The PDK used here is ASAP7 with modified .lib files: the timing, capacitance and power values were changed, while the .lef, .gds and wire RC files are unchanged. All results below are for the modified .lib, and differ from what the original PDK gives.

**src/rtl/passcode_entry_ctrl_pkg.sv**
```systemverilog
// Shared types and constants for the passcode entry controller.
// Pure declarations: no latency, no flow control.
package passcode_pkg;

    localparam int DIGIT_W    = 2;
    localparam int NUM_DIGITS = 4;
    localparam int CODE_W     = DIGIT_W * NUM_DIGITS;
    localparam int PREV_W     = CODE_W - DIGIT_W;

    localparam logic [2:0] ANSWER_NONE = 3'd0;
    localparam logic [2:0] ANSWER_YES  = 3'd1;
    localparam logic [2:0] ANSWER_NO   = 3'd2;

    typedef enum logic [2:0] {
        ST_IDLE,
        ST_ENTRY,
        ST_SHOW_YES,
        ST_SHOW_NO,
        ST_LOCKOUT
    } state_t;

    // Index of the set bit; only meaningful when the press vector is one-hot.
    function automatic logic [DIGIT_W-1:0] press_to_digit(input logic [NUM_DIGITS-1:0] press);
        logic [DIGIT_W-1:0] digit;
        digit = '0;
        for (int k = 0; k < NUM_DIGITS; k++) begin
            if (press[k]) digit = DIGIT_W'(k);
        end
        return digit;
    endfunction

    function automatic int timer_width(input int a, input int b, input int c);
        int m;
        m = a;
        if (b > m) m = b;
        if (c > m) m = c;
        return $clog2(m) + 1;
    endfunction

endpackage

```
**src/rtl/passcode_entry_ctrl_if.sv**
```systemverilog
// Press inputs and display/status outputs of the passcode controller.
// master drives presses (keypad side), slave is the controller.
interface passcode_entry_ctrl_if;
    import passcode_pkg::*;

    logic [NUM_DIGITS-1:0] i_Press;
    logic [2:0]            o_Answer;
    logic [2:0]            o_Digit_Count;
    logic                  o_Unlocked;
    logic                  o_Locked_Out;

    modport master (
        output i_Press,
        input  o_Answer,
        input  o_Digit_Count,
        input  o_Unlocked,
        input  o_Locked_Out
    );

    modport slave (
        input  i_Press,
        output o_Answer,
        output o_Digit_Count,
        output o_Unlocked,
        output o_Locked_Out
    );

endinterface

```
**src/rtl/passcode_entry_ctrl_timer.sv**
```systemverilog
// Loadable down-counter; done is high in the cycle the count steps from 1 to 0.
// Load wins over counting; stops at zero, never wraps; no backpressure.
module passcode_timer #(
    parameter int WIDTH = 8
) (
    input  logic             i_Clk,
    input  logic             i_Rst,
    input  logic             load,
    input  logic [WIDTH-1:0] load_val,
    input  logic             en,
    output logic             done
);

    logic [WIDTH-1:0] cnt_q;

    always_ff @(posedge i_Clk) begin
        if (i_Rst) begin
            cnt_q <= '0;
        end else if (load) begin
            cnt_q <= load_val;
        end else if (en && (cnt_q != '0)) begin
            cnt_q <= cnt_q - WIDTH'(1);
        end
    end

    assign done = en && !load && (cnt_q == WIDTH'(1));

endmodule

```
**src/rtl/passcode_entry_ctrl.sv**
```systemverilog
// Collects 4 one-hot presses, compares with PASSCODE, shows Y/N for HOLD_CYCLES; 1-cycle latency, all outputs registered.
// Presses ignored while showing/locked out; PASSCODE_LOCKOUT_EN adds fail counting and a timed lockout.
module passcode_entry_ctrl
    import passcode_pkg::*;
#(
    parameter logic [CODE_W-1:0] PASSCODE       = 8'h1B,
    parameter int                HOLD_CYCLES    = 25000000,
    parameter int                TIMEOUT_CYCLES = 75000000,
    parameter int                LOCKOUT_CYCLES = 250000000,
    parameter int                MAX_FAILS      = 3
) (
    input  logic                  i_Clk,
    input  logic                  i_Rst,
    passcode_entry_ctrl_if.slave  bus
);

    localparam int TIMER_W = timer_width(HOLD_CYCLES, TIMEOUT_CYCLES, LOCKOUT_CYCLES);

    state_t               state_q, state_d;
    logic [PREV_W-1:0]    digits_q, digits_d;
    logic [2:0]           count_q, count_d;
    logic [2:0]           answer_q, answer_d;
    logic                 unlocked_q, unlocked_d;
    logic                 locked_q, locked_d;

    logic                 press_vld;
    logic [DIGIT_W-1:0]   press_digit;
    logic [CODE_W-1:0]    entered_code;

    logic                 timer_load;
    logic [TIMER_W-1:0]   timer_val;
    logic                 timer_en;
    logic                 timer_done;

`ifdef PASSCODE_LOCKOUT_EN
    localparam int FAIL_W = $clog2(MAX_FAILS + 1);
    logic [FAIL_W-1:0]    fail_q, fail_d;
`endif

    // Multi-bit presses are treated as noise: no capture and no timer reload.
    assign press_vld    = $onehot(bus.i_Press);
    assign press_digit  = press_to_digit(bus.i_Press);
    assign entered_code = {digits_q, press_digit};
    assign timer_en     = (state_q != ST_IDLE);

    passcode_timer #(.WIDTH(TIMER_W)) u_timer (
        .i_Clk    (i_Clk),
        .i_Rst    (i_Rst),
        .load     (timer_load),
        .load_val (timer_val),
        .en       (timer_en),
        .done     (timer_done)
    );

    always_comb begin
        state_d    = state_q;
        digits_d   = digits_q;
        count_d    = count_q;
        timer_load = 1'b0;
        timer_val  = '0;
`ifdef PASSCODE_LOCKOUT_EN
        fail_d     = fail_q;
`endif
        case (state_q)
            ST_IDLE: begin
                if (press_vld) begin
                    digits_d   = entered_code[PREV_W-1:0];
                    count_d    = 3'd1;
                    timer_load = 1'b1;
                    timer_val  = TIMER_W'(TIMEOUT_CYCLES);
                    state_d    = ST_ENTRY;
                end
            end
            ST_ENTRY: begin
                if (press_vld) begin
                    digits_d   = entered_code[PREV_W-1:0];
                    count_d    = count_q + 3'd1;
                    timer_load = 1'b1;
                    if (count_q == 3'(NUM_DIGITS - 1)) begin
                        timer_val = TIMER_W'(HOLD_CYCLES);
                        if (entered_code == PASSCODE) begin
                            state_d = ST_SHOW_YES;
`ifdef PASSCODE_LOCKOUT_EN
                            fail_d  = '0;
`endif
                        end else begin
                            state_d = ST_SHOW_NO;
`ifdef PASSCODE_LOCKOUT_EN
                            if (fail_q != FAIL_W'(MAX_FAILS)) fail_d = fail_q + FAIL_W'(1);
`endif
                        end
                    end else begin
                        timer_val = TIMER_W'(TIMEOUT_CYCLES);
                    end
                end else if (timer_done) begin
                    count_d = '0;
                    state_d = ST_IDLE;
                end
            end
            ST_SHOW_YES: begin
                if (timer_done) begin
                    count_d = '0;
                    state_d = ST_IDLE;
                end
            end
            ST_SHOW_NO: begin
                if (timer_done) begin
                    count_d = '0;
                    state_d = ST_IDLE;
`ifdef PASSCODE_LOCKOUT_EN
                    if (fail_q == FAIL_W'(MAX_FAILS)) begin
                        timer_load = 1'b1;
                        timer_val  = TIMER_W'(LOCKOUT_CYCLES);
                        state_d    = ST_LOCKOUT;
                    end
`endif
                end
            end
`ifdef PASSCODE_LOCKOUT_EN
            ST_LOCKOUT: begin
                if (timer_done) begin
                    fail_d  = '0;
                    state_d = ST_IDLE;
                end
            end
`endif
            default: begin
                count_d = '0;
                state_d = ST_IDLE;
            end
        endcase
    end

    // Outputs decode the next state so they change on the same edge as the state.
    always_comb begin
        answer_d   = ANSWER_NONE;
        unlocked_d = 1'b0;
        locked_d   = 1'b0;
        case (state_d)
            ST_SHOW_YES: begin
                answer_d   = ANSWER_YES;
                unlocked_d = 1'b1;
            end
            ST_SHOW_NO: answer_d = ANSWER_NO;
            ST_LOCKOUT: begin
                answer_d = ANSWER_NO;
                locked_d = 1'b1;
            end
            default: answer_d = ANSWER_NONE;
        endcase
    end

    always_ff @(posedge i_Clk) begin
        if (i_Rst) begin
            state_q    <= ST_IDLE;
            digits_q   <= '0;
            count_q    <= '0;
            answer_q   <= ANSWER_NONE;
            unlocked_q <= 1'b0;
            locked_q   <= 1'b0;
        end else begin
            state_q    <= state_d;
            digits_q   <= digits_d;
            count_q    <= count_d;
            answer_q   <= answer_d;
            unlocked_q <= unlocked_d;
            locked_q   <= locked_d;
        end
    end

`ifdef PASSCODE_LOCKOUT_EN
    always_ff @(posedge i_Clk) begin
        if (i_Rst) fail_q <= '0;
        else       fail_q <= fail_d;
    end
    assign bus.o_Locked_Out = locked_q;
`else
    assign bus.o_Locked_Out = 1'b0;
`endif

    assign bus.o_Answer      = answer_q;
    assign bus.o_Digit_Count = count_q;
    assign bus.o_Unlocked    = unlocked_q;

endmodule

```
**src/flat_wrapper.sv**
```systemverilog
// flat-port wrapper written by rule: the top's interface ports become plain ports
module passcode_entry_ctrl_flat import passcode_pkg::*;
#(
    parameter logic [CODE_W-1:0] PASSCODE       = 8'h1B,
    parameter int                HOLD_CYCLES    = 25000000,
    parameter int                TIMEOUT_CYCLES = 75000000,
    parameter int                LOCKOUT_CYCLES = 250000000,
    parameter int                MAX_FAILS      = 3
)
  (i_Clk, i_Rst, bus_i_Press, bus_o_Answer, bus_o_Digit_Count, bus_o_Unlocked, bus_o_Locked_Out);
  passcode_entry_ctrl_if bus_i ();
  input  logic i_Clk;
  input  logic i_Rst;
  input wire logic [$bits(bus_i.i_Press)-1:0] bus_i_Press;
  output wire logic [$bits(bus_i.o_Answer)-1:0] bus_o_Answer;
  output wire logic [$bits(bus_i.o_Digit_Count)-1:0] bus_o_Digit_Count;
  output wire logic [$bits(bus_i.o_Unlocked)-1:0] bus_o_Unlocked;
  output wire logic [$bits(bus_i.o_Locked_Out)-1:0] bus_o_Locked_Out;
  assign bus_i.i_Press = bus_i_Press;
  assign bus_o_Answer = bus_i.o_Answer;
  assign bus_o_Digit_Count = bus_i.o_Digit_Count;
  assign bus_o_Unlocked = bus_i.o_Unlocked;
  assign bus_o_Locked_Out = bus_i.o_Locked_Out;
  passcode_entry_ctrl #(.PASSCODE(PASSCODE), .HOLD_CYCLES(HOLD_CYCLES), .TIMEOUT_CYCLES(TIMEOUT_CYCLES), .LOCKOUT_CYCLES(LOCKOUT_CYCLES), .MAX_FAILS(MAX_FAILS)) u_core (.i_Clk(i_Clk), .i_Rst(i_Rst), .bus(bus_i));
endmodule
```
**config.mk**
```make
export PLATFORM = asap7
export DESIGN_NAME = passcode_entry_ctrl_flat
export DESIGN_NICKNAME = d
export VERILOG_FILES = /design/src/rtl/passcode_entry_ctrl_pkg.sv /design/src/rtl/passcode_entry_ctrl_if.sv /design/src/rtl/passcode_entry_ctrl_timer.sv /design/src/rtl/passcode_entry_ctrl.sv /design/src/flat_wrapper.sv
export SDC_FILE = /design/constraint.sdc
export NUM_CORES = 1
export LEC_CHECK = 0
export BUFFER_PORTS_ARGS = -buffer_cell BUFx2_ASAP7_75t_R
export CORE_MARGIN = 1
export CORE_UTILIZATION = 55
export CORNER = TC
export CTS_CLUSTER_SIZE = 24
export DETAILED_ROUTE_END_ITERATION = 6
export PLACE_DENSITY = 0.87
export REMOVE_ABC_BUFFERS = 1
export SLEW_MARGIN = 5
export SYNTH_ARGS = -nofsm -noshare
export SYNTH_HDL_FRONTEND = slang
export SYNTH_SLANG_ARGS = --single-unit
export TC_NLDM_LIB_FILES = /design/modified/asap7sc7p5t_AO_RVT_TT_nldm_211120.lib /design/modified/asap7sc7p5t_INVBUF_RVT_TT_nldm_220122.lib /design/modified/asap7sc7p5t_OA_RVT_TT_nldm_211120.lib /design/modified/asap7sc7p5t_SIMPLE_RVT_TT_nldm_211120.lib /design/modified/asap7sc7p5t_SEQ_RVT_TT_nldm_220123.lib
```
**constraint.sdc**
```tcl
# times in ps, capacitances in fF
create_clock -name i_Clk -period 473 [get_ports i_Clk]
set_clock_uncertainty 15 [all_clocks]
set_input_delay 94.6 -clock i_Clk [delete_from_list [all_inputs] [get_ports i_Clk]]
set_output_delay 94.6 -clock i_Clk [all_outputs]
set_load 2 [all_outputs]
```
**asap7_excerpts/config.mk**
```make
# Some lines of asap7/config.mk
# The design's config.mk overrides what is set with ?=.
export DONT_USE_CELLS          = *x1p*_ASAP7* *xp*_ASAP7*
export DONT_USE_CELLS          += SDF* ICG*
export IO_PLACER_H             ?= M4
export IO_PLACER_V             ?= M5
export MIN_ROUTING_LAYER       ?= M2
export MIN_CLK_ROUTING_LAYER   ?= M4
export MAX_ROUTING_LAYER       ?= M7
```
**asap7_excerpts/tech.lef**
```lef
# Some lines of asap7/lef/asap7_tech_1x_201209.lef
LAYER M2
  TYPE ROUTING ;
  DIRECTION HORIZONTAL ;
  WIDTH 0.018 ;
  PITCH 0.045 0.036 ;
END M2
LAYER M3
  TYPE ROUTING ;
  DIRECTION VERTICAL ;
  PITCH 0.036 ;
  WIDTH 0.018 ;
END M3
LAYER M4
  TYPE ROUTING ;
  DIRECTION HORIZONTAL ;
  PITCH 0.048 ;
  WIDTH 0.024 ;
END M4
LAYER M5
  TYPE ROUTING ;
  DIRECTION VERTICAL ;
  PITCH 0.048 ;
  WIDTH 0.024 ;
END M5
LAYER M6
  TYPE ROUTING ;
  DIRECTION HORIZONTAL ;
  PITCH 0.064 ;
  WIDTH 0.032 ;
END M6
LAYER M7
  TYPE ROUTING ;
  DIRECTION VERTICAL ;
  PITCH 0.064 ;
  WIDTH 0.032 ;
  TYPE ROUTING ;
  DIRECTION VERTICAL ;
END M7
# Some lines of asap7/lef/asap7sc7p5t_28_R_1x_220121a.lef
SITE asap7sc7p5t
  CLASS CORE ;
  SIZE 0.054 BY 0.270 ;
END asap7sc7p5t
```
**asap7_excerpts/setRC.tcl**
```tcl
# Some lines of asap7/setRC.tcl
# Resistance in kohm and capacitance in fF, per um of wire. Final timing uses extracted values instead.
set_layer_rc -layer M2 -resistance 4.62311E-02 -capacitance 1.84542E-01
set_layer_rc -layer M3 -resistance 3.63251E-02 -capacitance 1.53955E-01
set_layer_rc -layer M4 -resistance 2.03083E-02 -capacitance 1.89434E-01
set_layer_rc -layer M5 -resistance 1.93005E-02 -capacitance 1.71593E-01
set_layer_rc -layer M6 -resistance 1.18619E-02 -capacitance 1.76146E-01
set_layer_rc -layer M7 -resistance 1.25311E-02 -capacitance 1.47030E-01
set_wire_rc -signal -resistance 3.23151E-02 -capacitance 1.73323E-01
set_wire_rc -clock -resistance 5.13971E-02 -capacitance 1.44549E-01
```
**asap7_excerpts/modified/cells.lib**
```liberty
/* Modified .lib (not the original ASAP7 values) */
/* Excerpt of the modified library that the flow read. It holds, for a selection of cell families,
   the type with the most total area after synthesis of run 1. Some cells of the worst setup path
   after synthesis of run 1 are included. Some of that path's arcs have their delay table, with only
   the index points near the path's slews and loads. Of an arc's conditions, only those that set its
   delay on the path are kept. The other tables are samples, cut to their first index points. Units
   and nominal conditions, the same in each file, are given once. Other cells, attributes and tables
   are omitted. */
/* /design/modified/asap7sc7p5t_AO_RVT_TT_nldm_211120.lib (modified) */
library (asap7sc7p5t_AO_RVT_TT_nldm_211120) {
  delay_model : table_lookup;
  capacitive_load_unit (1,ff);
  leakage_power_unit : "1pW";
  time_unit : "1ps";
  voltage_unit : "1V";
  nom_voltage : 0.7;
  lu_table_template (delay_template_7x7_x1) {
    variable_1 : input_net_transition;
    variable_2 : total_output_net_capacitance;
  }
  cell (AOI21x1_ASAP7_75t_R) {
    area : 0.11664;
    leakage_power () {
      value : 125.689;
    }
    pin (Y) {
      direction : output;
      function : "(!A1 * !B) + (!A2 * !B)";
      max_capacitance : 23.04;
    }
    pin (A1) {
      direction : input;
      capacitance : 1.21265;
    }
    pin (A2) {
      direction : input;
      capacitance : 1.04999;
    }
    pin (B) {
      direction : input;
      capacitance : 1.23646;
    }
  }
  cell (AOI22x1_ASAP7_75t_R) {
    area : 0.1458;
    pin (Y) {
      direction : output;
      function : "(!A1 * !B1) + (!A1 * !B2) + (!A2 * !B1) + (!A2 * !B2)";
      max_capacitance : 46.08;
      timing () {
        related_pin : "B2";
        timing_sense : negative_unate;
        timing_type : combinational;
        when : "(!A1 * !A2 * B1)";
        cell_fall (delay_template_7x7_x1) {
          index_1 ("40, 80");
          index_2 ("2.88, 5.76");
          values ( \
            "34.3154, 45.8983", \
            "45.3113, 60.3536" \
          );
        }
      }
    }
    pin (A1) {
      direction : input;
      capacitance : 1.16766;
    }
    pin (A2) {
      direction : input;
      capacitance : 1.31396;
    }
    pin (B1) {
      direction : input;
      capacitance : 1.06543;
    }
    pin (B2) {
      direction : input;
      capacitance : 1.22227;
    }
  }
}
/* /design/modified/asap7sc7p5t_INVBUF_RVT_TT_nldm_220122.lib (modified) */
library (asap7sc7p5t_INVBUF_RVT_TT_nldm_211120) {
  lu_table_template (delay_template_7x7_x1) {
    variable_1 : input_net_transition;
    variable_2 : total_output_net_capacitance;
  }
  cell (BUFx2_ASAP7_75t_R) {
    area : 0.0729;
    leakage_power () {
      value : 122.783;
    }
    pin (Y) {
      direction : output;
      function : "A";
      max_capacitance : 92.16;
    }
    pin (A) {
      direction : input;
      capacitance : 0.432766;
    }
  }
  cell (BUFx6f_ASAP7_75t_R) {
    area : 0.1458;
    pin (Y) {
      direction : output;
      function : "A";
      max_capacitance : 184.32;
      timing () {
        related_pin : "A";
        timing_sense : positive_unate;
        timing_type : combinational;
        cell_fall (delay_template_7x7_x1) {
          index_1 ("20, 40, 80, 160");
          index_2 ("2.88, 5.76");
          values ( \
            "39.5443, 43.6708", \
            "50.7291, 55.0603", \
            "66.176, 70.8907", \
            "87.0832, 92.3605" \
          );
        }
      }
    }
    pin (A) {
      direction : input;
      capacitance : 0.974325;
    }
  }
  cell (INVx1_ASAP7_75t_R) {
    area : 0.04374;
    leakage_power () {
      value : 44.5082;
    }
    pin (Y) {
      direction : output;
      function : "!A";
      max_capacitance : 46.08;
      timing () {
        related_pin : "A";
        timing_sense : negative_unate;
        timing_type : combinational;
        cell_rise (delay_template_7x7_x1) {
          index_1 ("5, 10");
          index_2 ("0.72, 1.44, 2.88");
          values ( \
            "12.2257, 17.419, 27.5686", \
            "15.3979, 20.5601, 30.6438" \
          );
        }
      }
    }
    pin (A) {
      direction : input;
      capacitance : 0.60133;
    }
  }
}
/* /design/modified/asap7sc7p5t_OA_RVT_TT_nldm_211120.lib (modified) */
library (asap7sc7p5t_OA_RVT_TT_nldm_211120) {
  lu_table_template (delay_template_7x7_x1) {
    variable_1 : input_net_transition;
    variable_2 : total_output_net_capacitance;
  }
  cell (OA21x2_ASAP7_75t_R) {
    area : 0.10206;
    leakage_power () {
      value : 108.471;
    }
    pin (Y) {
      direction : output;
      function : "(A1 * B) + (A2 * B)";
      max_capacitance : 92.16;
      timing () {
        related_pin : "A1";
        timing_sense : positive_unate;
        timing_type : combinational;
        cell_rise (delay_template_7x7_x1) {
          index_1 ("5, 10, 20");
          index_2 ("1.44, 2.88");
          values ( \
            "27.5557, 32.3736", \
            "29.5426, 34.3572", \
            "33.8672, 38.6087" \
          );
        }
      }
    }
    pin (A1) {
      direction : input;
      capacitance : 0.599059;
    }
    pin (A2) {
      direction : input;
      capacitance : 0.631682;
    }
    pin (B) {
      direction : input;
      capacitance : 0.618466;
    }
  }
}
/* /design/modified/asap7sc7p5t_SIMPLE_RVT_TT_nldm_211120.lib (modified) */
library (asap7sc7p5t_SIMPLE_RVT_TT_nldm_211120) {
  lu_table_template (delay_template_7x7_x1) {
    variable_1 : input_net_transition;
    variable_2 : total_output_net_capacitance;
  }
  power_lut_template (power_template_7x7_x1) {
    variable_1 : input_transition_time;
    variable_2 : total_output_net_capacitance;
  }
  cell (AND2x2_ASAP7_75t_R) {
    area : 0.08748;
    leakage_power () {
      value : 124.322;
    }
    pin (Y) {
      direction : output;
      function : "(A * B)";
      max_capacitance : 92.16;
      internal_power () {
        related_pin : "B";
        rise_power (power_template_7x7_x1) {
          index_1 ("5, 10");
          index_2 ("1.44, 2.88, 5.76");
          values ( \
            "0.164591, 0.172043, 0.179673", \
            "0.161412, 0.168782, 0.176587" \
          );
        }
      }
    }
    pin (A) {
      direction : input;
      capacitance : 0.449493;
    }
    pin (B) {
      direction : input;
      capacitance : 0.489479;
    }
  }
  cell (AND4x2_ASAP7_75t_R) {
    area : 0.11664;
    pin (Y) {
      direction : output;
      function : "(A * B * C * D)";
      max_capacitance : 92.16;
      timing () {
        related_pin : "A";
        timing_sense : positive_unate;
        timing_type : combinational;
        cell_rise (delay_template_7x7_x1) {
          index_1 ("40, 80");
          index_2 ("2.88, 5.76");
          values ( \
            "76.965, 89.5014", \
            "91.8065, 104.615" \
          );
        }
      }
    }
    pin (A) {
      direction : input;
      capacitance : 0.552515;
    }
    pin (B) {
      direction : input;
      capacitance : 0.512574;
    }
    pin (C) {
      direction : input;
      capacitance : 0.510275;
    }
    pin (D) {
      direction : input;
      capacitance : 0.526209;
    }
  }
  cell (NAND2x1_ASAP7_75t_R) {
    area : 0.08748;
    leakage_power () {
      value : 60.2154;
    }
    pin (Y) {
      direction : output;
      function : "(!A) + (!B)";
      max_capacitance : 46.08;
      timing () {
        related_pin : "A";
        timing_sense : negative_unate;
        timing_type : combinational;
        cell_rise (delay_template_7x7_x1) {
          index_1 ("5, 10");
          index_2 ("0.72, 1.44");
          values ( \
            "13.0751, 16.81", \
            "15.2365, 19.094" \
          );
        }
      }
    }
    pin (A) {
      direction : input;
      capacitance : 0.802048;
    }
    pin (B) {
      direction : input;
      capacitance : 0.802168;
    }
  }
  cell (NOR2x1_ASAP7_75t_R) {
    area : 0.08748;
    leakage_power () {
      value : 47.5964;
    }
    pin (Y) {
      direction : output;
      function : "(!A * !B)";
      max_capacitance : 46.08;
      timing () {
        related_pin : "A";
        timing_sense : negative_unate;
        timing_type : combinational;
        cell_rise (delay_template_7x7_x1) {
          index_1 ("5, 10, 20");
          index_2 ("0.72, 1.44");
          values ( \
            "12.9146, 16.8187", \
            "15.0069, 18.9418", \
            "18.3289, 22.7074" \
          );
        }
      }
    }
    pin (A) {
      direction : input;
      capacitance : 0.871183;
    }
    pin (B) {
      direction : input;
      capacitance : 0.884947;
    }
  }
  cell (OR3x1_ASAP7_75t_R) {
    area : 0.08748;
    leakage_power () {
      value : 84.9564;
    }
    pin (Y) {
      direction : output;
      function : "(A) + (B) + (C)";
      max_capacitance : 46.08;
      timing () {
        related_pin : "A";
        timing_sense : positive_unate;
        timing_type : combinational;
        cell_rise (delay_template_7x7_x1) {
          index_1 ("5, 10");
          index_2 ("0.72, 1.44");
          values ( \
            "20.2231, 24.8748", \
            "22.7702, 27.413" \
          );
        }
      }
    }
    pin (A) {
      direction : input;
      capacitance : 0.538273;
    }
    pin (B) {
      direction : input;
      capacitance : 0.503286;
    }
    pin (C) {
      direction : input;
      capacitance : 0.503547;
    }
  }
  cell (TIELOx1_ASAP7_75t_R) {
    area : 0.04374;
    leakage_power () {
      value : 1.50659;
    }
    pin (L) {
      direction : output;
      function : "0";
    }
  }
  cell (XNOR2x1_ASAP7_75t_R) {
    area : 0.17496;
    pin (Y) {
      direction : output;
      function : "(A * B) + (!A * !B)";
      max_capacitance : 46.08;
      timing () {
        related_pin : "B";
        timing_sense : negative_unate;
        timing_type : combinational;
        when : "!A";
        cell_rise (delay_template_7x7_x1) {
          index_1 ("10, 20, 40");
          index_2 ("0.72, 1.44");
          values ( \
            "15.5288, 19.4782", \
            "18.8638, 23.0832", \
            "23.6866, 28.698" \
          );
        }
      }
    }
    pin (A) {
      direction : input;
      capacitance : 1.24604;
    }
    pin (B) {
      direction : input;
      capacitance : 1.24341;
    }
  }
  cell (XNOR2x2_ASAP7_75t_R) {
    area : 0.16038;
    leakage_power () {
      value : 137.191;
    }
    pin (Y) {
      direction : output;
      function : "(A * B) + (!A * !B)";
      max_capacitance : 92.16;
      internal_power () {
        related_pin : "B";
        when : "!A";
        rise_power (power_template_7x7_x1) {
          index_1 ("5, 10");
          index_2 ("1.44, 2.88");
          values ( \
            "0.475, 0.482603", \
            "0.47116, 0.478448" \
          );
        }
      }
    }
    pin (A) {
      direction : input;
      capacitance : 0.797577;
    }
    pin (B) {
      direction : input;
      capacitance : 0.771085;
    }
  }
}
/* /design/modified/asap7sc7p5t_SEQ_RVT_TT_nldm_220123.lib (modified) */
library (asap7sc7p5t_SEQ_RVT_TT_nldm_220123) {
  lu_table_template (delay_template_7x7) {
    variable_1 : input_net_transition;
    variable_2 : total_output_net_capacitance;
  }
  power_lut_template (passive_power_template_7x1) {
    variable_1 : input_transition_time;
  }
  cell (DFFHQNx1_ASAP7_75t_R) {
    area : 0.2916;
    leakage_power () {
      value : 195.276;
    }
    pin (QN) {
      direction : output;
      function : "IQN";
      max_capacitance : 46.08;
      timing () {
        related_pin : "CLK";
        timing_sense : non_unate;
        timing_type : rising_edge;
        cell_rise (delay_template_7x7) {
          index_1 ("5, 10, 20");
          index_2 ("2.88, 5.76");
          values ( \
            "60.2918, 73.7325", \
            "62.0421, 75.4809", \
            "65.3335, 78.7734" \
          );
        }
      }
    }
    pin (CLK) {
      direction : input;
      capacitance : 0.389284;
      internal_power () {
        when : "(!D * !QN)";
        fall_power (passive_power_template_7x1) {
          index_1 ("5, 10");
          values ( \
            "0.510715, 0.50766" \
          );
        }
      }
    }
    pin (D) {
      direction : input;
      capacitance : 0.458234;
    }
    ff (IQN,IQNN) {
      clocked_on : "CLK";
      next_state : "!D";
    }
  }
}
```
# results with the modified .lib
### Word level (Yosys, flattened, before mapping)

Cells that the tools add are included.

| operators by class | value |
|---|---|
| muxes and demuxes | 23 |
| reduce and logical (&&, ||, !) cells | 12 |
| equality and inequality tests | 11 |
| add/subtract/negate cells | 5 |

Operators by type and width:

| kind | count |
|---|---|
| 29-bit 2-to-1 mux | 3 |
| 29-bit one-hot mux with 2 select lines | 1 |
| 27-bit 2-to-1 mux | 2 |
| 29-bit by 1-bit equality test with 1-bit output, second input constant | 1 |
| 29-bit nonzero test | 1 |
| 29-bit by 1-bit subtractor with 29-bit output, second input constant | 1 |
| 3-bit 2-to-1 mux | 7 |
| 3-bit one-hot mux with 3 select lines | 2 |
| 3-bit by 2-bit equality test with 1-bit output, second input constant | 5 |
| 8-bit by 5-bit equality test with 1-bit output, second input constant | 1 |
| 3-bit by 1-bit equality test with 1-bit output, second input constant | 2 |
| 2-bit OR reduction | 3 |
| 1-bit 2-to-1 mux | 5 |
| 1-bit by 1-bit adder with 2-bit output | 2 |
| 2-bit 2-to-1 mux | 2 |
| 2-bit one-hot mux with 2 select lines | 1 |
| 3-bit by 1-bit adder with 3-bit output, second input constant | 1 |
| 3-bit adder | 1 |
| 3-bit equality test, second input constant | 1 |
| 1-bit logical AND | 3 |
| 3-bit zero test | 1 |
| 3-bit nonzero test | 1 |
| 2-bit by 1-bit inequality test with 1-bit output, second input constant | 1 |
| 2-bit AND reduction | 1 |
| other kinds (2) | 2 |

| word-level totals | value |
|---|---|
| word-level logic and storage cells | 57 |
| output and inout port bits | 8 |
| input bits | 6 |
| flip-flop bits (word level) | 45 |

### Logic depth before layout (Yosys ltp)

Gate-level depths: netlist of run 1.

| depth | value |
|---|---|
| depth after elaboration | 14 |
| depth in mapped cells | 8 |
| gate-level depth less buffers | 7 |

### Cells and area by module

Synthesis of run 1 repeated with hierarchy kept, for this count alone.

| second synthesis, totals | value |
|---|---|
| cells, all modules | 331 |
| area, all modules | 41.072 um2 |

Modules (own cells, without submodules):

| module | instances | seq. area each (um2) | cells each | area each (um2) |
|---|---|---|---|---|
| passcode_timer | 1 | 8.456 | 240 | 29.743 |
| passcode_entry_ctrl | 1 | 4.082 | 91 | 11.329 |

### Least setup slack after synthesis of run 1

OpenSTA, ideal clock, no wires.

| timing path | value |
|---|---|
| path kind | register to register |
| from | register u_core.u_timer.cnt_q[0] |
| to | register u_core.u_timer.cnt_q[25] |
| arrival | 431.5 ps |
| path slack | 5.9 ps |
| period minus slack after synthesis | 467.1 ps |
| required time | 437.4 ps |
| path buffers | 1 |
| setup time | 20.6 ps |
| cell stages (with the launch flop) | 8 |
| path through | DFFHQNx1 -> AND4x2 -> AND4x2 -> AOI22x1 -> BUFx6f -> AND2x2 -> XNOR2x1 -> AND2x4 |

| between the ends | value |
|---|---|
| longest elaborated chain between the ends | 3 |
| elaborated cells between the ends (all ways) | 6 |
| classes of those cells | add/sub (1); mux (2); reduce/logical (3) |

Ends and longest elaborated chain:

| element | RTL line | source |
|---|---|---|
| start, declared | passcode_entry_ctrl_timer.sv:14 | `logic [WIDTH-1:0] cnt_q;` |
| start signal, assigned | passcode_entry_ctrl_timer.sv:20 | `cnt_q <= load_val;` |
| start signal, assigned | passcode_entry_ctrl_timer.sv:22 | `cnt_q <= cnt_q - WIDTH'(1);` |
| 29-bit by 1-bit subtractor with 29-bit output or 29-bit nonzero test (tied branches) | passcode_entry_ctrl_timer.sv:22, passcode_entry_ctrl_timer.sv:21 |  |
| 29-bit 2-to-1 mux or 1-bit logical AND (tied branches) | passcode_entry_ctrl_timer.sv:21 | `end else if (en && (cnt_q != '0)) begin` |
| 29-bit 2-to-1 mux or 2-bit nonzero test (tied branches) | - |  |

Parallel ways exist; a longest one is shown, timed or not. The select of a mux whose other input is x is not followed.
A chain may end at the register's enable or synchronous reset.

### Worst setup path after layout of run 1

| timing path | value |
|---|---|
| from | register u_core.u_timer.cnt_q[6] |
| to | register u_core.u_timer.cnt_q[23] |

Same word-level chain as after synthesis.

### The excerpt's cells in the synthesized netlist of run 1

Instances and area:

| cell | count | area (um2) |
|---|---|---|
| DFFHQNx1 | 43 | 12.539 |
| XNOR2x2 | 11 | 1.764 |
| AND2x2 | 20 | 1.750 |
| OA21x2 | 14 | 1.429 |
| XNOR2x1 | 7 | 1.225 |
| AOI21x1 | 10 | 1.166 |
| NAND2x1 | 12 | 1.050 |
| OR3x1 | 12 | 1.050 |
| INVx1 | 19 | 0.831 |
| BUFx2 | 11 | 0.802 |
| AND4x2 | 6 | 0.700 |
| NOR2x1 | 6 | 0.525 |
| BUFx6f | 2 | 0.292 |
| AOI22x1 | 1 | 0.146 |
| TIELOx1 | 1 | 0.044 |
| other types (20) | 71 | 7.902 |
| all cells | 246 | 33.213 |

### Worst setup path after synthesis of run 1, arc by arc

OpenSTA, ideal clock, no wires.

| launch | value |
|---|---|
| path kind | register to register |
| clock arrival at the launching flip-flop | 0.0 ps |

Arcs:

| cell | pins | edge in and out | input slew (ps) | load capacitance (fF) | cell delay (ps) |
|---|---|---|---|---|---|
| DFFHQNx1 | CLK -> QN | rise -> rise | 0.0 | 3.69 | 62.3 |
| AND4x2 | A -> Y | rise -> rise | 44.3 | 4.03 | 83.5 |
| AND4x2 | A -> Y | rise -> rise | 47.0 | 4.00 | 84.5 |
| AOI22x1 | B2 -> Y | rise -> fall | 47.0 | 4.38 | 42.6 |
| BUFx6f | A -> Y | fall -> fall | 54.7 | 5.18 | 60.0 |
| AND2x2 | A -> Y | fall -> fall | 23.0 | 1.24 | 42.6 |
| XNOR2x1 | B -> Y | fall -> rise | 15.7 | 0.92 | 18.5 |
| AND2x4 | B -> Y | rise -> rise | 30.2 | 0.46 | 37.4 |

| end of the path | value |
|---|---|
| arrival | 431.5 ps |
| required time | 437.4 ps |
| path slack | 5.9 ps |

# results with the modified .lib
==> results of run 1 <==
## synthesized netlist by cell type (all sizes together)
library cell | number | area (um^2)
AND4 | 18 | 1.925
AO31 | 1 | 0.2333
AND5 | 7 | 0.8165
BUF | 15 | 1.298
XNOR2 | 18 | 2.989
AO21 | 7 | 0.6124
AOI21 | 10 | 1.166
AND2 | 23 | 2.187
NOR2 | 6 | 0.5249
OA21 | 14 | 1.429
OA31 | 1 | 0.2187
NAND2 | 12 | 1.050
AO22 | 2 | 0.2624
AOI22 | 1 | 0.1458
OAI22 | 2 | 0.2916
XOR2 | 1 | 0.1604
OA211 | 7 | 0.8165
OR3 | 12 | 1.050
AO32 | 3 | 0.3499
DFFHQN | 43 | 12.54
NOR3 | 1 | 0.1604
TIELO | 1 | 0.04374
NAND3 | 1 | 0.1604
OAI21 | 2 | 0.2333
INV | 20 | 0.8894
OR4 | 4 | 0.4082
AND3 | 14 | 1.254
## cell families after synthesis
logic type / Yosys count / share of synthesized area
compound gates: 50 / 0.1734
xor+xnor: 19 / 0.09482
buf+inv: 35 / 0.06585
flops: 43 / 0.3775
other cells: 1 / 0.001317
simple gates: 98 / 0.2871
## power groups by stage
| stage | sequential, mW | clock (mW) | combinational (mW) |
|---|---|---|---|
| after floorplan | 0.119 | 0 | 0.0608 |
| after global routing | 0.113 | 0.0482 | 0.104 |
| after detailed placement | 0.116 | 0 | 0.0942 |
| final | 0.112 | 0.0450 | 0.100 |
| after CTS | 0.112 | 0.0450 | 0.0949 |
| after global placement | 0.116 | 0 | 0.0931 |
## worst min-delay path: stages
cell and delay [ps]:
BUFx2 26, INVx1 24, OAI21x1 19, INVx2 17
## metrics by stage
stage          TNS, ps  area (um^2)  std cells    util  hold slack [ps]
3_3_place_gp         0        38.21        342  0.6546            61.40
6_report             0        39.60        355  0.6783            42.13
4_1_cts         -2.612        38.81        350  0.6648            42.32
3_5_place_dp         0        38.21        342  0.6546            64.52
2_1_floorplan   -203.2        31.96        232       -            46.09
5_1_grt              0        39.60        355  0.6783            41.24
## per-layer routing
layer  routed length [um]  GRT usage
M2                    239     0.1681
M3                    303     0.1547
M4                     40    0.01341
M5                      5    0.01310
M6                      0          0
M7                      0          0
## timing repair
item,4_1_cts,5_1_grt
hold buffers,0,0
setup buffers,0,4
pin swaps,1,2
setup endpoints to repair,2,10
cloned,0,1
resized for setup,1,3
## flip-flops by register name (all words and copies together), names as in the netlist
| register | count |
|---|---|
| u_core.bus.o_Digit_Count | 3 |
| u_core.digits_q | 6 |
| u_core.bus.o_Answer | 2 |
| u_core.bus.o_Unlocked | 1 |
| u_core.u_timer.cnt_q | 29 |
| u_core.state_q | 2 |
## worst max-delay path by stage
stage                                               from                               endpoint  slack, ps  depth (start not counted)
floorplan           u_core.u_timer.cnt_q[0]$_SDFFE_PP0P_  u_core.u_timer.cnt_q[15]$_SDFFE_PP0P_        -41                          6
global placement    u_core.u_timer.cnt_q[1]$_SDFFE_PP0P_  u_core.u_timer.cnt_q[23]$_SDFFE_PP0P_          7                          7
detailed placement                        bus_i_Press[2]      u_core.bus.o_Answer[0]$_SDFF_PP0_          3                          8
CTS                 u_core.u_timer.cnt_q[3]$_SDFFE_PP0P_  u_core.u_timer.cnt_q[23]$_SDFFE_PP0P_         -3                          7
global route        u_core.u_timer.cnt_q[6]$_SDFFE_PP0P_  u_core.u_timer.cnt_q[23]$_SDFFE_PP0P_          2                          7
finish              u_core.u_timer.cnt_q[6]$_SDFFE_PP0P_  u_core.u_timer.cnt_q[23]$_SDFFE_PP0P_         10                          7
## layout make-up
class                   count  area [um^2]  area share
well taps                  56        1.633     0.04124
clock buffers               7       0.5103     0.01289
inverters                  20       0.8894     0.02246
multi-input cells         168        18.88      0.4768
flip-flops and latches     43        12.54      0.3166
clock inverters             1      0.05832    0.001473
repair buffers             58        5.001      0.1263
tie cells                   2      0.08748    0.002209
==> out/qor.yml, run 1 <==
status:
  run_status: "completed"
route:
  routed_wl_um: 589
  vias_per_cell: 6.761
  first_pass_iters: 4
  via_count: 2400
  avgRoutedWirePerCell_um: 1.659
  drc: 0
  ant_nets: 0
  dr.first_iter.drc_count: 63
power:
  ir_drop_uv: 1601
  total_power_mw: 0.2574
  comb_power_share: 0.389
  powerDensity_mw_per_mm2: 6499
  p_leak_nw: 31.49
  p_clk_frac: 0.175
  swShare: 0.3150
  pwr-share-seq: 0.437
  power.switching_mw: 0.08107
  p_int_mw: 0.1763
finish:
  fin_nets: 304
  antenna_cells: 0
  drive_above_1_share: 0.4515
  final_common_cell: "BUFx3"
  area_delta_synth_final_pct: 19.23
  nFillCells: 283
  final_cell_mix: "45 x BUFx3, 43 x DFFHQNx1, 20 x AND2x2"
floorplanning:
  design.core.area_um2: 58.38
  rows: 28
  die_area_um2: 95.45
  die_y_um: 9.770
  fp.dieW_um: 9.770
  io_pins: 14
  initial_utilization: 0.5689
logic_synthesis:
  synth_cells: 246
  syn_avg_cell_area_um2: 0.1350
  syn_area_um2: 33.21
  ys_ff_latch: 43
  synth-warning-count: 1
  synth.distinct_cells: 35
  yosysSeqAreaShare: 0.3775
clocking:
  cts_made_buffers: 5
  clockBufferDepth: 2
  clk_latency_ps: 100
  clock_sinks: 43
  cts_tree: "done"
  cts_root_buf: "BUFx2"
  htreeDepth: 2
  clk_pin_slew_worst_paths_ps: 65
timing:
  fin_crit_sh: 0.9780
  finalWorstSetupSlack_ps: 10.41
  rsz0062_at_grt: "false"
  slew_headroom: 0.6783
  setup_viol: 0
  fmax_ghz: 2.162
  worst_pin_slew_ps: 102.9
  min_period_ps: 462.6
  hold_viol: 0
  slew_viol_final: 0
setup_path:
  critPathMaxStageDelay_ps: 75
  cpLargestDelayFamily: "simple AND/OR/NAND/NOR gates"
  timing.reg2reg.setup_slack_ps: 10
  cpMaxStageDelayCell: "AND5x2"
  endpoint_kind: "flip-flop"
  timing.rr.start: "u_core.u_timer.cnt_q[6]$_SDFFE_PP0P_"
  path_cells: "AND4x1 > BUFx3 > AND5x2 > AND3x4 > AND4x1 > XNOR2x2 > AND2x4"
  cpMostUsedCell: "AND4x1"
  cp_data_required_time_ps: 542
  reg2reg_depth: 7
  cp-start-kind: "flip-flop"
  r2r_end: "u_core.u_timer.cnt_q[23]$_SDFFE_PP0P_"
  worstPathBufferInverterCount: 1
  worstSetupPathType: "reg -> reg"
  worstPathMaxFanout: 5
  cp.arrival_ps: 532
placed_design:
  dp_hpwl_um: 421.4
  portBuffers: 11
  finalWeightedCongestion: 0.5340
  pre_cts_ws_ps: 3.361
min_path:
  worstHoldEndpoint: "u_core.state_q[1]$_SDFF_PP0_"
  hold_path_depth: 4
  min_from: "i_Rst"
  hold_class: "in -> reg"
flow_run:
  maxCapViolations: 0
global_route:
  grt_max_degree: 22
  grt_overflow_total: 0
  gr-usage-all-layers: 0.07252
  grt_first_pass_wirelength_um: 934
  first_global_vias: 2163
Power figures use the tool's default switching activity.
==> run 2, diff against run 1 <==
--- a/config.mk
+++ b/config.mk
@@ -11,10 +11,12 @@
 export CORNER = TC
 export CTS_CLUSTER_SIZE = 24
 export DETAILED_ROUTE_END_ITERATION = 6
-export PLACE_DENSITY = 0.87
+export PLACE_DENSITY = 0.86
 export REMOVE_ABC_BUFFERS = 1
 export SLEW_MARGIN = 5
 export SYNTH_ARGS = -nofsm -noshare
 export SYNTH_HDL_FRONTEND = slang
+export SYNTH_HIERARCHICAL = 1
+export SYNTH_MINIMUM_KEEP_SIZE = 0
 export SYNTH_SLANG_ARGS = --single-unit
 export TC_NLDM_LIB_FILES = /design/modified/asap7sc7p5t_AO_RVT_TT_nldm_211120.lib /design/modified/asap7sc7p5t_INVBUF_RVT_TT_nldm_220122.lib /design/modified/asap7sc7p5t_OA_RVT_TT_nldm_211120.lib /design/modified/asap7sc7p5t_SIMPLE_RVT_TT_nldm_211120.lib /design/modified/asap7sc7p5t_SEQ_RVT_TT_nldm_220123.lib
# results with the modified .lib
==> run 2 against run 1 <==
Effect of this change: fmax is 6.4% lower; register-to-register slack got worse by 32 ps; combinational power increased by 46%; the run now ends with negative setup slack unresolved; synthesized cell count rose by 35%; global-route usage rose by 1.9 points; wire length rose by 44%.
==> out/qor.yml, run 2 <==
flow_run:
  maxCapViolations: 0
min_path:
  min_from: "i_Rst"
  hold_class: "in -> reg"
  hold_path_depth: 2
  worstHoldEndpoint: "u_core/digits_q[0]$_SDFFE_PP0P_"
finish:
  final_common_cell: "BUFx3"
  largest_register: "u_core/u_timer/cnt_q"
  fin_area_um2: 48.52
  area_delta_synth_final_pct: 18.14
  fin_nets: 411
  antenna_cells: 0
  largest_reg_flops: 29
  fin_cells: 468
  final_cell_mix: "59 x BUFx3, 46 x INVx1, 43 x DFFHQNx1"
  drive_above_1_share: 0.3966
  fin_util: 0.6752
logic_synthesis:
  syn_area_um2: 41.07
  synth.distinct_cells: 36
  ys.flop_type: "DFFHQNx1"
  synth-warning-count: 34
  yosysTopAreaCellShare: 0.3053
  syn_avg_cell_area_um2: 0.1241
  synthTopCellsByArea: "DFFHQNx1 31%, AND4x1 6.2%, XNOR2x2 5.9%"
  async_reset_ff_frac: 0
  yosysSeqAreaShare: 0.3053
  yosysMostFrequentCell: "INVx1"
  synth_cells: 331
  synth_top_area_cell: "DFFHQNx1"
  synthTopCellsByCount: "49 x INVx1, 43 x DFFHQNx1, 25 x AND4x1"
  ys_ff_latch: 43
setup_path:
  worstSetupPathType: "reg -> reg"
  cpMaxStageDelayCell: "DFFHQNx1"
  cp-start-kind: "flip-flop"
  critPathMaxStageDelay_ps: 69
  path_cells: "INVx2 > AO31x2 > INVx6 > INVx3 > AND5x1 > AND4x1 > AND4x1 > AO21x1 > AO32x2 > AND2x4"
  worstPathMaxFanout: 4
  timing.rr.start: "u_core/state_q[1]$_SDFF_PP0_"
  r2r_end: "u_core/bus.o_Unlocked$_SDFF_PP0_"
  cpMostUsedCell: "AND4x1"
  cp.arrival_ps: 578
  timing.reg2reg.setup_slack_ps: -21
  endpoint_kind: "flip-flop"
  cp_data_required_time_ps: 556
  reg2reg_depth: 10
clocking:
  clk_latency_ps: 105
  clk_pin_slew_worst_paths_ps: 65
  cts_root_buf: "BUFx2"
  clock_sinks: 43
  htreeDepth: 2
  cts_tree: "done"
  cts_made_buffers: 5
  clockBufferDepth: 2
route:
  first_pass_iters: 4
  drc: 0
  dr.first_iter.drc_count: 95
  via_count: 3319
  routed_wl_um: 846
  ant_nets: 0
  vias_per_cell: 7.092
  avgRoutedWirePerCell_um: 1.808
global_route:
  gr-usage-all-layers: 0.09105
  first_global_vias: 3027
  grt_first_pass_wirelength_um: 1337
  grt_overflow_total: 0
  grt_max_degree: 23
placed_design:
  dpl_cell_area_um2: 47.08
  dpl.cell_count: 454
  portBuffers: 11
  finalWeightedCongestion: 0.5065
  dp_hpwl_um: 620.3
timing:
  fin_crit_sh: 1.045
  tns_ps: -42.69
  setup_viol: 2
  slew_headroom: 0.6439
  finalWorstSetupSlack_ps: -21.47
  fmax_ghz: 2.022
  hold_viol: 0
  rsz0062_at_grt: "true"
  worst_pin_slew_ps: 114.0
  slew_viol_final: 0
  min_period_ps: 494.5
floorplanning:
  fp.dieW_um: 10.64
  rows: 31
  die_area_um2: 113.2
  io_pins: 14
  initial_utilization: 0.5715
  die_y_um: 10.64
  design.core.area_um2: 71.86
power:
  p_leak_nw: 39.38
  total_power_mw: 0.3104
  powerDensity_mw_per_mm2: 6396
  ir_drop_uv: 1613
status:
  run_status: "complete, but fails checks"
  violations: "negative setup slack"
[run 2: cell types whose count changed after synthesis, moves of 5 or more]
| cell | before | now |
|---|---|---|
| AND2x2 | 20 | 10 |
| AND4x1 | 12 | 25 |
| AO21x1 | 7 | 13 |
| AO21x2 | 0 | 10 |
| AO32x1 | 3 | 18 |
| AOI211x1 | 0 | 10 |
| AOI21x1 | 10 | 5 |
| BUFx3 | 1 | 6 |
| INVx1 | 19 | 49 |
| OA211x2 | 7 | 14 |
| OA21x2 | 14 | 8 |
| XNOR2x1 | 7 | 1 |
[run 2: area by class of cell]
class,count,area [um^2]
well taps,62,1.808
fillers,372,23.34
multi-input cells,213,23.84
inverters,50,2.318
repair buffers,75,6.707
tie cells,17,0.7436
flip-flops and latches,43,12.54
clock inverters,1,0.05832
clock buffers,7,0.5103
[run 2: worst max-delay path: cells and delay by family, from the launching register on]
| kind | cells | cell delay [ps] |
|---|---|---|
| AOI/OAI and AO/OA | 3 | 121 |
| buffers and inverters | 3 | 60 |
| DFF | 1 | 69 |
| and+or+nand+nor | 4 | 222 |
[run 2: how the worst max path moves through the flow]
stage	start	to	slack (ps)	cells after the start
2_1_floorplan	bus_i_Press[3]	u_core/bus.o_Answer[0]$_SDFF_PP0_	-325	11
3_3_place_gp	bus_i_Press[2]	u_core/bus.o_Answer[0]$_SDFF_PP0_	-140	12
3_5_place_dp	bus_i_Press[2]	u_core/bus.o_Unlocked$_SDFF_PP0_	-151	12
4_1_cts	u_core/state_q[1]$_SDFF_PP0_	u_core/bus.o_Unlocked$_SDFF_PP0_	-27	10
5_1_grt	u_core/state_q[1]$_SDFF_PP0_	u_core/bus.o_Unlocked$_SDFF_PP0_	-37	10
6_report	u_core/state_q[1]$_SDFF_PP0_	u_core/bus.o_Unlocked$_SDFF_PP0_	-21	10
[run 2: report_power, final]
group          internal [mW]  leakage (nW)  switching, mW
combinational         0.0736          30.8         0.0722
sequential             0.110          8.15        0.00801
clock                 0.0159         0.474         0.0308
total                  0.199          39.4          0.111
[run 2: what timing repair did]
item,4_1_cts,5_1_grt
gates resized for setup,6,7
endpoints found under the setup margin,14,17
hold buffers,0,0
pin swaps,7,3
setup buffers,1,4
gates cloned,0,1
hold endpoints to repair,0,0
[run 2: kinds of logic after synthesis]
| kind of cell | share of synthesized area |
|---|---|
| compound gates | 0.2584 |
| buf+inv | 0.1168 |
| simple gates | 0.2517 |
| flops | 0.3053 |
| xor+xnor | 0.06674 |
| other cells | 0.001065 |
[run 2: per-stage QoR]
step                hold slack (ps)  worst slack, ps
global placement              55.23           -140.0
floorplan                     50.60           -324.5
detailed placement            57.16           -151.3
CTS                           35.43           -26.66
global route                  31.97           -37.47
finish                        38.01           -21.47
[run 2: metal layers]
layer / wire [um] / GRT usage / vias to the layer above
M1: - / - / 1330
M2: 292 / 0.1886 / 1781
M3: 465 / 0.2086 / 188
M4: 75 / 0.01947 / 20
M5: 13 / 0.01875 / 0
M6: 0 / 0 / 0
M7: 0 / 0 / -
==> run 3, diff against run 2 <==
--- a/config.mk
+++ b/config.mk
@@ -6,17 +6,15 @@
 export NUM_CORES = 1
 export LEC_CHECK = 0
 export BUFFER_PORTS_ARGS = -buffer_cell BUFx2_ASAP7_75t_R
-export CORE_MARGIN = 1
+export CORE_MARGIN = 0.5
 export CORE_UTILIZATION = 55
 export CORNER = TC
 export CTS_CLUSTER_SIZE = 24
 export DETAILED_ROUTE_END_ITERATION = 6
-export PLACE_DENSITY = 0.86
+export PLACE_DENSITY = 0.87
 export REMOVE_ABC_BUFFERS = 1
 export SLEW_MARGIN = 5
 export SYNTH_ARGS = -nofsm -noshare
 export SYNTH_HDL_FRONTEND = slang
-export SYNTH_HIERARCHICAL = 1
-export SYNTH_MINIMUM_KEEP_SIZE = 0
 export SYNTH_SLANG_ARGS = --single-unit
 export TC_NLDM_LIB_FILES = /design/modified/asap7sc7p5t_AO_RVT_TT_nldm_211120.lib /design/modified/asap7sc7p5t_INVBUF_RVT_TT_nldm_220122.lib /design/modified/asap7sc7p5t_OA_RVT_TT_nldm_211120.lib /design/modified/asap7sc7p5t_SIMPLE_RVT_TT_nldm_211120.lib /design/modified/asap7sc7p5t_SEQ_RVT_TT_nldm_220123.lib
# results with the modified .lib
==> run 3 against run 2 <==
Effect of this change: largest cell class unchanged; cell area shrank 17%; core utilization grew 1.1 points; critical path depth shrank 3; combinational power shrank 32%; cell count shrank 24%; worst hold slack gained 18 ps; worst setup slack gained 23 ps; the run now ends clean; fmax grew 4.9%; via count shrank 26%; wire length shrank 30%.
==> out/qor.yml, run 3 (same netlist as run 1, synthesis figures left out) <==
flow_run:
  maxCapViolations: 0
global_route:
  grt_overflow_total: 0
  gr-usage-all-layers: 0.09847
  first_global_vias: 2231
  grt_max_degree: 15
  grt_first_pass_wirelength_um: 957
power:
  p_clk_frac: 0.254
  ir_drop_uv: 1683
  powerDensity_mw_per_mm2: 7099
  p_leak_nw: 32.13
  swShare: 0.2919
  comb_power_share: 0.350
  power.switching_mw: 0.08302
  pwr-share-seq: 0.396
  p_int_mw: 0.2014
floorplanning:
  io_pins: 14
  design.core.area_um2: 58.38
  fp.dieW_um: 8.770
  die_area_um2: 76.91
  initial_utilization: 0.5689
  die_y_um: 8.770
  rows: 28
finish:
  fin_area_um2: 40.07
  drive_above_1_share: 0.4497
  fin_util: 0.6863
  area_delta_synth_final_pct: 20.63
  fin_nets: 303
  fin_cells: 354
  largest_reg_flops: 29
  final_common_cell: "BUFx3"
  final_cell_mix: "44 x BUFx3, 43 x DFFHQNx1, 19 x INVx1, 19 x AND2x2, 16 x BUFx2"
  antenna_cells: 0
  largest_register: "u_core.u_timer.cnt_q"
status:
  run_status: "completed"
setup_path:
  timing.reg2reg.setup_slack_ps: 1
  cp_data_required_time_ps: 546
  path_depth: 7
  worstSetupPathType: "reg -> reg"
  worstPathBufferInverterCount: 1
  worstPathMaxFanout: 5
  cp.arrival_ps: 544
  path_cells: "AND4x1 > BUFx3 > AND5x2 > AND3x4 > AND4x1 > XNOR2x2 > AND2x4"
  cpMostUsedCell: "AND4x1"
  endpoint_kind: "flip-flop"
  reg2reg_depth: 7
  cpLargestDelayFamily: "simple AND/OR/NAND/NOR gates"
  cpMaxStageDelayCell: "AND5x2"
  timing.rr.start: "u_core.u_timer.cnt_q[11]$_SDFFE_PP0P_"
  critPathMaxStageDelay_ps: 75
  cp-start-kind: "flip-flop"
  r2r_end: "u_core.u_timer.cnt_q[23]$_SDFFE_PP0P_"
clocking:
  cts_root_buf: "BUFx2"
  cts_made_buffers: 5
  clk_pin_slew_worst_paths_ps: 68
  clockBufferDepth: 2
  clk_latency_ps: 105
  clock_sinks: 43
  cts_tree: "done"
  htreeDepth: 2
min_path:
  worstHoldEndpoint: "u_core.bus.o_Digit_Count[0]$_SDFFE_PP0P_"
  hold_path_depth: 3
  min_from: "i_Rst"
  hold_class: "in -> reg"
placed_design:
  dp_hpwl_um: 433.6
  portBuffers: 11
  finalWeightedCongestion: 0.5433
  dpl_cell_area_um2: 38.04
  pre_cts_ws_ps: -0.5578
  dpl.cell_count: 340
route:
  ant_nets: 0
  first_pass_iters: 3
  routed_wl_um: 594
  avgRoutedWirePerCell_um: 1.678
  via_count: 2441
  vias_per_cell: 6.895
  dr.first_iter.drc_count: 30
  drc: 0
timing:
  slew_headroom: 0.6488
  rsz0062_at_grt: "true"
  worst_pin_slew_ps: 112.4
  setup_viol: 0
  hold_viol: 0
  fmax_ghz: 2.121
  slew_viol_final: 0
  fin_crit_sh: 0.9968
  min_period_ps: 471.5
  tns_ps: 0
  finalWorstSetupSlack_ps: 1.497
## run 3: changes by cell type in the layout (fill, tap and decap cells not counted), sizes merged, moves of 4 or more
| cell | delta |
|---|---|
| OA211 | -7 |
| OR2 | -4 |
| AOI21 | +4 |
| OA21 | +6 |
| AND4 | -11 |
| INV | -31 |
| AND2 | +11 |
| AOI211 | -10 |
| BUF | -17 |
| AO32 | -15 |
| OR3 | -4 |
| TIELO | -15 |
| AO21 | -16 |
## run 3: area by class of cell
| class | instances | area (um^2) |
|---|---|---|
| Multi-Input combinational cell | 168 | 18.94 |
| Fill cell | 286 | 18.31 |
| Sequential cell | 43 | 12.54 |
| Timing Repair Buffer | 57 | 4.943 |
| Tap cell | 56 | 1.633 |
| Clock buffer | 8 | 1.035 |
| Inverter | 20 | 0.8894 |
| Tie cell | 2 | 0.08748 |
## run 3: timing repair
item,4_1_cts,5_1_grt
hold buffers,0,0
cloned,0,1
endpoints found under the setup margin,4,8
pin swaps,3,1
gates resized for setup,2,3
setup buffers,3,2
## run 3: routing by layer
layer	part of all wire	routed length, um	global-route usage
M2	0.37	218	0.2150
M3	0.52	308	0.2078
M4	0.091	54	0.02149
M5	0.020	12	0.03200
M6	0	0	0
M7	0	0	0
## run 3: power groups by stage
stage | registers, mW | logic (mW) | clock network (mW)
after floorplan | 0.119 | 0.0608 | 0
after global placement | 0.117 | 0.0904 | 0
after detailed placement | 0.117 | 0.0919 | 0
after CTS | 0.112 | 0.0960 | 0.0725
after global routing | 0.113 | 0.103 | 0.0751
final | 0.113 | 0.0997 | 0.0722
## run 3: tightest hold or removal path: stages
cell and delay, ps:
BUFx2 27, BUFx3 57, AOI21x1 19
## run 3: worst max path at each step
stage	startpoint	endpoint
floorplan	u_core.u_timer.cnt_q[0]$_SDFFE_PP0P_	u_core.u_timer.cnt_q[15]$_SDFFE_PP0P_
global placement	u_core.u_timer.cnt_q[11]$_SDFFE_PP0P_	u_core.u_timer.cnt_q[23]$_SDFFE_PP0P_
detailed placement	bus_i_Press[3]	u_core.bus.o_Answer[0]$_SDFF_PP0_
CTS	u_core.u_timer.cnt_q[15]$_SDFFE_PP0P_	u_core.u_timer.cnt_q[6]$_SDFFE_PP0P_
global route	u_core.u_timer.cnt_q[11]$_SDFFE_PP0P_	u_core.u_timer.cnt_q[23]$_SDFFE_PP0P_
finish	u_core.u_timer.cnt_q[11]$_SDFFE_PP0P_	u_core.u_timer.cnt_q[23]$_SDFFE_PP0P_
## run 3: per-stage QoR
step / power [mW] / hold WS, ps
finish: 0.2844 / 55.85
global route: 0.2914 / 52.38
CTS: 0.2808 / 54.31
detailed placement: 0.2085 / 61.65
global placement: 0.2070 / 60.41
floorplan: 0.1799 / 46.09
